===== config.mk =====
export PLATFORM = ihp-sg13g2
export DESIGN_NAME = alu_arbiter
export DESIGN_NICKNAME = d
export VERILOG_FILES = /design/src/rtl/alu_arbiter.sv
export SDC_FILE = /design/constraint.sdc
export NUM_CORES = 1
export LEC_CHECK = 0
export BUFFER_PORTS_ARGS = -buffer_cell sg13g2_buf_4
export CAP_MARGIN = 20
export CORE_ASPECT_RATIO = 0.5
export CORE_MARGIN = 20
export CORE_UTILIZATION = 45
export DETAILED_ROUTE_END_ITERATION = 7
export GPL_TIMING_DRIVEN = 0
export PLACE_DENSITY = 0.78
export SYNTH_ARGS = -nofsm -noshare
export SYNTH_HDL_FRONTEND = slang
export SYNTH_SLANG_ARGS = --single-unit

===== constraint.sdc =====
create_clock -name clock -period 1.1 [get_ports clock]
set_input_delay 0.11 -clock clock [delete_from_list [all_inputs] [get_ports clock]]
set_output_delay 0.11 -clock clock [all_outputs]
set_load 0.02 [all_outputs]

===== src/rtl/alu_arbiter.sv =====
// Two-requester arbiter in front of a shared combinational ALU: accept, execute, respond.
// Define ALU_ARB_FIXED_PRIO_EN to make requester 0 win every tie (default is round-robin).
module alu_arbiter #(
   parameter int DATA_W = 32,
   parameter int ALUC_W = 4
) (
   input  logic              clock,
   input  logic              reset,
   input  logic              req0_valid,
   output logic              req0_ready,
   input  logic [DATA_W-1:0] req0_a,
   input  logic [DATA_W-1:0] req0_b,
   input  logic [ALUC_W-1:0] req0_aluc,
   input  logic              req1_valid,
   output logic              req1_ready,
   input  logic [DATA_W-1:0] req1_a,
   input  logic [DATA_W-1:0] req1_b,
   input  logic [ALUC_W-1:0] req1_aluc,
   output logic              rsp0_valid,
   input  logic              rsp0_ready,
   output logic              rsp1_valid,
   input  logic              rsp1_ready,
   output logic [DATA_W-1:0] rsp_s,
   output logic              rsp_z,
   output logic [DATA_W-1:0] alu_a,
   output logic [DATA_W-1:0] alu_b,
   output logic [ALUC_W-1:0] alu_aluc,
   input  logic [DATA_W-1:0] alu_s,
   input  logic              alu_z,
   output logic              busy
);

   typedef enum logic [1:0] {IDLE, EXEC, RESP} state_t;

   state_t            r_state;
   state_t            w_next;
   logic              r_gnt;
   logic [DATA_W-1:0] r_alu_a;
   logic [DATA_W-1:0] r_alu_b;
   logic [ALUC_W-1:0] r_alu_aluc;
   logic [DATA_W-1:0] r_rsp_s;
   logic              r_rsp_z;
   logic              w_pick1;
   logic              w_accept;

`ifdef ALU_ARB_FIXED_PRIO_EN
   assign w_pick1 = req1_valid & ~req0_valid;
`else
   logic r_last;
   // r_last set means requester 1 was granted last, so requester 0 wins a tie.
   assign w_pick1 = req1_valid & (~req0_valid | ~r_last);
`endif

   assign w_accept = (r_state == IDLE) & (req0_valid | req1_valid);

   always_ff @(posedge clock) begin
      if (reset) r_state <= IDLE;
      else       r_state <= w_next;
   end

   always_comb begin
      w_next     = r_state;
      req0_ready = 1'b0;
      req1_ready = 1'b0;
      rsp0_valid = 1'b0;
      rsp1_valid = 1'b0;
      busy       = (r_state != IDLE);
      unique case (r_state)
         IDLE: begin
            if (req0_valid | req1_valid) begin
               req0_ready = ~w_pick1;
               req1_ready = w_pick1;
               w_next     = EXEC;
            end
         end
         EXEC: w_next = RESP;
         RESP: begin
            rsp0_valid = ~r_gnt;
            rsp1_valid = r_gnt;
            if (r_gnt ? rsp1_ready : rsp0_ready) w_next = IDLE;
         end
         default: w_next = IDLE;
      endcase
   end

   // Operand registers drive the ALU directly, so its inputs only move on acceptance.
   always_ff @(posedge clock) begin
      if (reset) begin
         r_gnt      <= 1'b0;
         r_alu_a    <= '0;
         r_alu_b    <= '0;
         r_alu_aluc <= '0;
         r_rsp_s    <= '0;
         r_rsp_z    <= 1'b0;
`ifndef ALU_ARB_FIXED_PRIO_EN
         r_last     <= 1'b1;
`endif
      end else begin
         if (w_accept) begin
            r_gnt      <= w_pick1;
            r_alu_a    <= w_pick1 ? req1_a    : req0_a;
            r_alu_b    <= w_pick1 ? req1_b    : req0_b;
            r_alu_aluc <= w_pick1 ? req1_aluc : req0_aluc;
`ifndef ALU_ARB_FIXED_PRIO_EN
            r_last     <= w_pick1;
`endif
         end
         if (r_state == EXEC) begin
            r_rsp_s <= alu_s;
            r_rsp_z <= alu_z;
         end
      end
   end

   assign alu_a    = r_alu_a;
   assign alu_b    = r_alu_b;
   assign alu_aluc = r_alu_aluc;
   assign rsp_s    = r_rsp_s;
   assign rsp_z    = r_rsp_z;

endmodule


==> impl_metrics.env, run 1 <==
export IMPL_numPortBuffers=279
export IMPL_dp_slack_ns=-0.401
export IMPL_utilization=0.925
export IMPL_gr_total_overflow=0
export IMPL_via_per_inst=6.51
export IMPL_netlist_instances=499
export IMPL_syn_area_um2=8980
export IMPL_layout_nets=1227
export IMPL_grtUsageTotal=0.132
export IMPL_finalWorstSetupSlack_ns=-0.234
export IMPL_nWellTaps=0
export IMPL_ios=281
export IMPL_nFillCells=415
export IMPL_timing_rr_end="alu_b[27]$_SDFFE_PP0P_"
export IMPL_path_buf_inv=5
export IMPL_violations="fanout limit, setup timing"
export IMPL_min_path_type="in -> reg"
export IMPL_ys_ff_latch=105
export IMPL_antenna_found_initial=0
export IMPL_num_vias=6882
export IMPL_final_common_cell="buf_4"
export IMPL_arrival_ns=1.50
export IMPL_whs_ns=0.0195
export IMPL_max_stage_delay_ns=0.21
export IMPL_setup_viol=73
export IMPL_outcome="finished with violations"
export IMPL_relSlewSlack=0.907
export IMPL_cpLargestDelayFamily="buffers and inverters"
export IMPL_die_x_um=240
export IMPL_totalWireLength_um=42500
export IMPL_min_period_ns=1.33
export IMPL_drtIter0Drc=849
export IMPL_worst_clock_skew_ns=0.00458
export IMPL_crit_type="reg -> reg"
export IMPL_fin_crit_sh=1.21
export IMPL_drc=0
export IMPL_p_leak_nw=335
export IMPL_hold_viol=0
export IMPL_worstHoldStart="req1_b[22]"
export IMPL_worst_pin_slew_ns=0.234
export IMPL_yosysWarnings=1
export IMPL_hpwl_um=23600
export IMPL_rsz0062_at_grt="true"
export IMPL_instances_no_fill=1057
export IMPL_synth_avg_cell_area_um2=18.0
export IMPL_coreArea_um2=18800
export IMPL_drive_above_1_share=0.372
export IMPL_htree_levels=4
export IMPL_worst_path_max_fanout=8
export IMPL_ys_types=22
export IMPL_rrSetupSlack_ns=-0.23
export IMPL_rr_startpoint="r_state[1]$_SDFFE_PP0P_"
export IMPL_ff2ff_path_depth=9
export IMPL_min_to="alu_b[22]$_SDFFE_PP0P_"
export IMPL_crit_path_top_delay_cell="dfrbpq_2"
export IMPL_max_cap_violations=0
export IMPL_ir_drop_mv=17.4
export IMPL_drv_slew=0
export IMPL_clk_pin_slew_ns=0.03
export IMPL_grt_first_pass_wirelength_um=49000
export IMPL_cp_end_kind="register"
export IMPL_crit_top_cell="buf_8"
export IMPL_dp_cells=924
export IMPL_die_area_um2=33500
export IMPL_grt_pass1_vias=5997
export IMPL_holdPathStages=3
export IMPL_numCtsBuffers=17
export IMPL_design_area_um2=17400
export IMPL_area_growth_pct=93.9
export IMPL_start_kind="register"
export IMPL_cts_tree="done"
export IMPL_placed_area_um2=14100
export IMPL_grt_max_degree=17
export IMPL_fin_setup_tns_ns=-9.64
export IMPL_fmax_mhz=750
export IMPL_globalplace_congestion=0.598
export IMPL_clock_sinks=105
export IMPL_cts_buffer_depth=2
export IMPL_cp_required_ns=1.26
export IMPL_yosysSeqAreaShare=0.573
export IMPL_drv_fanout=1
export IMPL_start_util=0.477
export IMPL_firstDrtPassIters=5
export IMPL_die_y_um=140
export IMPL_postRouteAntennaNets=0
export IMPL_layout_common_cells="buf_4, nand2_1, tiehi"
export IMPL_power_mw=12.1
export IMPL_cp_cell_sequence="nor2_2, inv_2, nor3_2, buf_8, buf_2, buf_8, buf_16, a22oi_1, a21oi_2"
export IMPL_rows=25
export IMPL_clk_latency_ns=0.30
export IMPL_wl_per_cell_um=40.2
export IMPL_cts_root_buf="buf_8"
export IMPL_p_per_area_nw_per_um2=693
export IMPL_antenna_cells=0
## cells by family (layout without fill, tap and decap cells)
group / after synthesis / in the layout / synth area share
other: 1 / 105 / 0.000808
flip-flops: 105 / 105 / 0.573
AND/OR/NAND/NOR: 132 / 132 / 0.111
AO/OA/AOI/OAI: 211 / 211 / 0.230
buffers and inverters: 50 / 504 / 0.0853
## registers in the layout, indices dropped and copies added, names as in the netlist
signal,flops
r_last,1
r_gnt,1
alu_aluc,4
alu_b,32
alu_a,32
rsp_s,32
rsp_z,1
r_state,2
## layer usage
layer   routed length [um]  track usage
Metal2               22700        0.382
Metal3               14200        0.162
Metal4                5580       0.0127
Metal5                  24            0
## synthesized netlist by cell type
cell / n / area, um2
nand2_2: 1 / 10.9
and3_1: 1 / 12.7
o21ai_1: 38 / 345
and2_1: 1 / 9.07
buf_1: 15 / 109
nor3_2: 1 / 16.3
buf_2: 13 / 118
dfrbpq_1: 105 / 5140
tiehi: 1 / 7.26
inv_2: 1 / 7.26
buf_16: 5 / 227
nor2b_1: 4 / 36.3
buf_4: 2 / 29.0
a21o_1: 18 / 229
inv_1: 3 / 16.3
a21oi_1: 105 / 953
nand2_1: 118 / 856
nand2b_1: 2 / 18.1
buf_8: 11 / 259
nor2_2: 1 / 10.9
a22oi_1: 50 / 542
nor2_1: 3 / 21.8
## worst max path at each step
| stage | from | end | slack (ns) | cells past startpoint |
|---|---|---|---|---|
| final | r_state[1]$_SDFFE_PP0P_ | alu_b[27]$_SDFFE_PP0P_ | -0.23 | 9 |
| after global routing | r_state[1]$_SDFFE_PP0P_ | alu_b[6]$_SDFFE_PP0P_ | -0.31 | 9 |
| after CTS | r_state[0]$_SDFFE_PP0P_ | req0_ready | -0.06 | 6 |
| after detailed placement | r_last$_SDFFE_PP1P_ | alu_a[20]$_SDFFE_PP0P_ | -0.40 | 9 |
| after global placement | reset | alu_b[22]$_SDFFE_PP0P_ | 0.07 | 4 |
| after floorplan | r_state[1]$_SDFFE_PP0P_ | alu_a[0]$_SDFFE_PP0P_ | 0.20 | 7 |
## worst min-delay path, cell delays in order
cell     delay (ns)
buf_4          0.06
nand2_1        0.04
a21oi_2        0.07
## area by class of cell
cell class / instances / area, um2 / share of cell area
Buffer: 39 / 740 / 0.0425
Clock buffer: 17 / 749 / 0.0430
Clock inverter: 7 / 38.1 / 0.00219
Inverter: 4 / 23.6 / 0.00135
Multi-Input combinational cell: 343 / 3160 / 0.182
Sequential cell: 105 / 5150 / 0.296
Tie cell: 105 / 762 / 0.0438
Timing Repair Buffer: 437 / 6790 / 0.390
## report_power, final
part           switching [mW]  internal [mW]
clock                    1.27           2.20
combinational            1.25           1.58
sequential              0.165           5.60
## what timing repair did
action	4_1_cts	5_1_grt
hold buffers	77	1
resized for setup	57	83
hold endpoints to repair	77	1
pin swaps	8	83
setup buffers	15	25
setup endpoints to repair	74	97
Power figures use the tool's default switching activity.
==> run 2: changes to the inputs <==
CORE_UTILIZATION = 43   (was 45)
clock period = 1.2 ns   (was 1.1 ns; I/O delays follow)
==> impl_metrics.env, run 2 (synthesis gave the netlist of run 1 again) <==
export IMPL_outcome="finished with violations"
export IMPL_violations="fanout limit"
export IMPL_rrSetupSlack_ns=0.04
export IMPL_htree_levels=4
export IMPL_drc=0
export IMPL_cp_required_ns=1.36
export IMPL_clk_pin_slew_ns=0.03
export IMPL_die_y_um=142
export IMPL_grtUsagemetal3=0.145
export IMPL_numPortBuffers=279
export IMPL_min_path_type="in -> reg"
export IMPL_nFillCells=727
export IMPL_clk_latency_ns=0.30
export IMPL_crit_path_top_delay_cell="dfrbpq_2"
export IMPL_numCtsBuffers=17
export IMPL_final_common_cell="buf_4"
export IMPL_worst_clock_skew_ns=0.00263
export IMPL_arrival_ns=1.31
export IMPL_postRouteAntennaNets=0
export IMPL_ios=281
export IMPL_nWellTaps=0
export IMPL_globalplace_congestion=0.566
export IMPL_drtIter0Drc=406
export IMPL_p_per_area_nw_per_um2=636
export IMPL_min_period_ns=1.16
export IMPL_grt_max_degree=17
export IMPL_layout_nets=1200
export IMPL_die_area_um2=34700
export IMPL_setup_viol=0
export IMPL_totalWireLength_um=31100
export IMPL_ir_drop_mv=11.2
export IMPL_use_metal4=0.0174
export IMPL_relSlewSlack=0.918
export IMPL_drv_slew=0
export IMPL_antenna_cells=0
export IMPL_via_per_inst=5.55
export IMPL_cp_cell_sequence="buf_1, nor2b_1, buf_1, buf_2, buf_1, nand2_1, a21oi_1"
export IMPL_seqCellArea_um2=5150
export IMPL_use_metal2=0.332
export IMPL_clock_sinks=105
export IMPL_fmax_mhz=865
export IMPL_dp_cells=924
export IMPL_wl_per_cell_um=30.2
export IMPL_worst_path_max_fanout=8
export IMPL_firstDrtPassIters=4
export IMPL_cp_end_kind="register"
export IMPL_cts_buffer_depth=2
export IMPL_start_util=0.448
export IMPL_multi_input_area_um2=3070
export IMPL_design_area_um2=16200
export IMPL_grt_first_pass_wirelength_um=45400
export IMPL_whs_ns=0.0105
export IMPL_gr_total_overflow=0
export IMPL_fin_setup_tns_ns=0
export IMPL_max_cap_violations=0
export IMPL_num_vias=5712
export IMPL_antenna_found_initial=0
export IMPL_busiest_layer="Metal2"
export IMPL_rows=26
export IMPL_area_growth_pct=80.9
export IMPL_crit_type="reg -> reg"
export IMPL_die_x_um=244
export IMPL_worst_pin_slew_ns=0.207
export IMPL_p_leak_nw=425
export IMPL_start_kind="register"
export IMPL_grtUsageTotal=0.117
export IMPL_layout_common_cells="buf_4, nand2_1, tiehi"
export IMPL_drive_above_1_share=0.346
export IMPL_max_stage_delay_ns=0.19
export IMPL_cts_root_buf="buf_8"
export IMPL_grt_pass1_vias=5857
export IMPL_rsz0062_at_grt="false"
export IMPL_drv_fanout=1
export IMPL_placed_area_um2=14100
export IMPL_coreArea_um2=20000
export IMPL_hpwl_um=23300
export IMPL_instances_no_fill=1030
export IMPL_cts_tree="done"
export IMPL_fin_crit_sh=0.963
export IMPL_power_mw=10.3
export IMPL_hold_viol=0
export IMPL_crit_top_cell="buf_1"
[run 2: path summary, 6_finish.rpt]
path / cells after the start / from / to
worst max-delay path: 7 / r_state[1]$_SDFFE_PP0P_ / rsp_s[7]$_SDFFE_PP0P_
worst min-delay path: 3 / req1_b[2] / alu_b[2]$_SDFFE_PP0P_
worst min register to register: 2 / rsp_s[23]$_SDFFE_PP0P_ / rsp_s[23]$_SDFFE_PP0P_
worst max register to register: 7 / r_state[1]$_SDFFE_PP0P_ / rsp_s[7]$_SDFFE_PP0P_
[run 2: worst max-delay path: cells and delay by family, from the launching register on]
kind | cells | cell delay, ns
AOI/OAI and AO/OA | 1 | 0.10
buffers and inverters | 4 | 0.58
DFF | 1 | 0.19
and+or+nand+nor | 2 | 0.17
[run 2: final cells by class]
type / count / area share
repair buffers: 404 / 0.354
clock inverters: 7 / 0.00235
plain buffers: 45 / 0.0429
tie cells: 105 / 0.0469
multi-input cells: 343 / 0.189
inverters: 4 / 0.00145
flip-flops and latches: 105 / 0.317
clock buffers: 17 / 0.0461
[run 2: power breakdown]
part           total, mW  switching (mW)  internal (mW)
combinational       2.01           0.912           1.10
sequential          5.25           0.121           5.13
clock               3.06            1.05           2.01
[run 2: routing by layer]
layer,wire (um),up-vias
Metal4,1930,0
Metal2,18500,2715
Metal1,-,2776
Metal3,10600,221
Metal5,0,-
[run 2: what timing repair did]
item                                    CTS  global route
hold buffers                             77             0
endpoints found under the setup margin   23            58
endpoints found under the hold margin    77             0
setup buffers                             6             1
resized for setup                        11            25
pin swaps                                 2             4
[run 2: through the flow]
step	utilization	setup WS (ns)
2_1_floorplan	-	0.297
3_3_place_gp	0.688	0.178
3_5_place_dp	0.703	-0.206
4_1_cts	0.806	0.00681
5_1_grt	0.810	0.00125
6_report	0.810	0.0440
==> run 3: changes to the inputs <==
CTS_BUF_LIST = sg13g2_buf_8   (was not set)
PLACE_DENSITY = 0.87   (was 0.78)
==> impl_metrics.env, run 3 (synthesis gave the netlist of run 1 again) <==
export IMPL_rr_startpoint="r_state[0]$_SDFFE_PP0P_"
export IMPL_num_vias=5237
export IMPL_crit_type="reg -> reg"
export IMPL_area_growth_pct=62.9
export IMPL_hpwl_um=23400
export IMPL_gr_total_overflow=0
export IMPL_cts_buffer_depth=2
export IMPL_holdPathStages=3
export IMPL_worst_pin_slew_ns=0.200
export IMPL_p_per_area_nw_per_um2=613
export IMPL_firstDrtPassIters=4
export IMPL_numCtsBuffers=17
export IMPL_max_cap_violations=0
export IMPL_via_per_inst=5.51
export IMPL_switching_power_mw=1.82
export IMPL_start_kind="register"
export IMPL_p_leak_nw=476
export IMPL_grt_max_degree=17
export IMPL_outcome="finished with violations"
export IMPL_clk_latency_ns=0.24
export IMPL_cts_hold_buf=0
export IMPL_antenna_found_initial=0
export IMPL_grt_first_pass_wirelength_um=39400
export IMPL_postRouteAntennaNets=0
export IMPL_hold_viol=0
export IMPL_drv_slew=0
export IMPL_crit_path_start="r_state[0]$_SDFFE_PP0P_"
export IMPL_switching_share=0.203
export IMPL_totalWireLength_um=27500
export IMPL_design_area_um2=14600
export IMPL_ff2ff_path_depth=7
export IMPL_placed_area_um2=14100
export IMPL_wl_per_cell_um=28.9
export IMPL_cts_tree="done"
export IMPL_worst_path_max_fanout=8
export IMPL_min_path_type="in -> reg"
export IMPL_min_period_ns=1.14
export IMPL_worst_clock_skew_ns=0.00879
export IMPL_nWellTaps=0
export IMPL_violations="fanout limit"
export IMPL_drv_fanout=1
export IMPL_power_mw=8.96
export IMPL_die_x_um=244
export IMPL_die_area_um2=34700
export IMPL_clock_sinks=105
export IMPL_ios=281
export IMPL_cts_root_buf="buf_8"
export IMPL_rows=26
export IMPL_clk_pin_slew_ns=0.03
export IMPL_fin_crit_sh=0.949
export IMPL_rsz0062_at_grt="false"
export IMPL_fmax_mhz=878
export IMPL_htree_levels=4
export IMPL_power_frac_clock=0.214
export IMPL_layout_common_cells="buf_4, nand2_1, tiehi"
export IMPL_cp_required_ns=1.29
export IMPL_die_y_um=142
export IMPL_antenna_cells=0
export IMPL_cp_end_kind="register"
export IMPL_ir_drop_mv=14.1
export IMPL_instances_no_fill=950
export IMPL_globalplace_congestion=0.558
export IMPL_worstHoldStart="req1_aluc[1]"
export IMPL_layout_nets=1120
export IMPL_drive_above_1_share=0.366
export IMPL_share_comb_of_total_power=0.201
export IMPL_start_util=0.448
export IMPL_coreArea_um2=20000
export IMPL_grtUsageTotal=0.103
export IMPL_setup_viol=0
export IMPL_p_int_mw=7.14
export IMPL_relSlewSlack=0.920
export IMPL_final_common_cell="buf_4"
export IMPL_power_frac_seq=0.585
export IMPL_drtIter0Drc=343
export IMPL_dp_cells=924
export IMPL_numPortBuffers=279
export IMPL_arrival_ns=1.23
export IMPL_grt_pass1_vias=5237
export IMPL_drc=0
## run 3: cell types whose count changed in the layout (fill, tap and decap cells not counted), sizes merged
cell / previous run / this run
buf: 389 / 386
dlygate4sd3: 77 / 0
## run 3: cell type report
type | count | area (um2)
Tie cell | 105 | 762
Sequential cell | 105 | 5150
Fill cell | 884 | 5420
Buffer | 46 | 742
Clock buffer | 17 | 401
Inverter | 4 | 23.6
Timing Repair Buffer | 323 | 4440
Multi-Input combinational cell | 343 | 3070
Clock inverter | 7 | 38.1
## run 3: power groups by stage
stage	Clock (mW)	Sequential (mW)	Combinational [mW]
final	1.92	5.24	1.80
after global routing	2.07	5.26	1.93
after CTS	1.95	5.24	1.78
after detailed placement	0	5.29	1.76
after global placement	0	5.27	1.67
after floorplan	0	5.42	0.667
## run 3: metal layers
metal / vias up / GRT usage / wire, um
Metal5: - / 0 / 7
Metal4: 2 / 0.00674 / 1480
Metal3: 175 / 0.130 / 9470
Metal2: 2428 / 0.297 / 16500
Metal1: 2632 / - / -
## run 3: path summary, 6_finish.rpt
path                                                 end  slack [ns]
worst min register to register    rsp_s[29]$_SDFFE_PP0P_        0.30
worst min-delay path            alu_aluc[1]$_SDFFE_PP0P_        0.05
worst max register to register     alu_a[3]$_SDFFE_PP0P_        0.06
worst max-delay path               alu_a[3]$_SDFFE_PP0P_        0.06
## run 3: worst max-delay path, stage by stage (launching register included)
cell      delay, ns
dfrbpq_2       0.19
nor2_2         0.10
and3_1         0.16
buf_8          0.09
buf_2          0.09
buf_1          0.17
nand2_1        0.10
a21oi_1        0.10
## run 3: what timing repair did
item	in CTS	in global routing
endpoints found under the setup margin	22	32
setup buffers	0	2
gates resized for setup	13	13
pin swaps	0	2
## run 3: stage by stage
step           hold slack (ns)   util  setup WS (ns)  TNS (ns)
2_1_floorplan            0.226      -          0.297         0
3_3_place_gp             0.290  0.688          0.182         0
3_5_place_dp             0.292  0.703         -0.225     -2.46
4_1_cts                 0.0372  0.726        0.00291         0
5_1_grt                 0.0266  0.730       0.000108         0
6_report                0.0516  0.730         0.0613         0
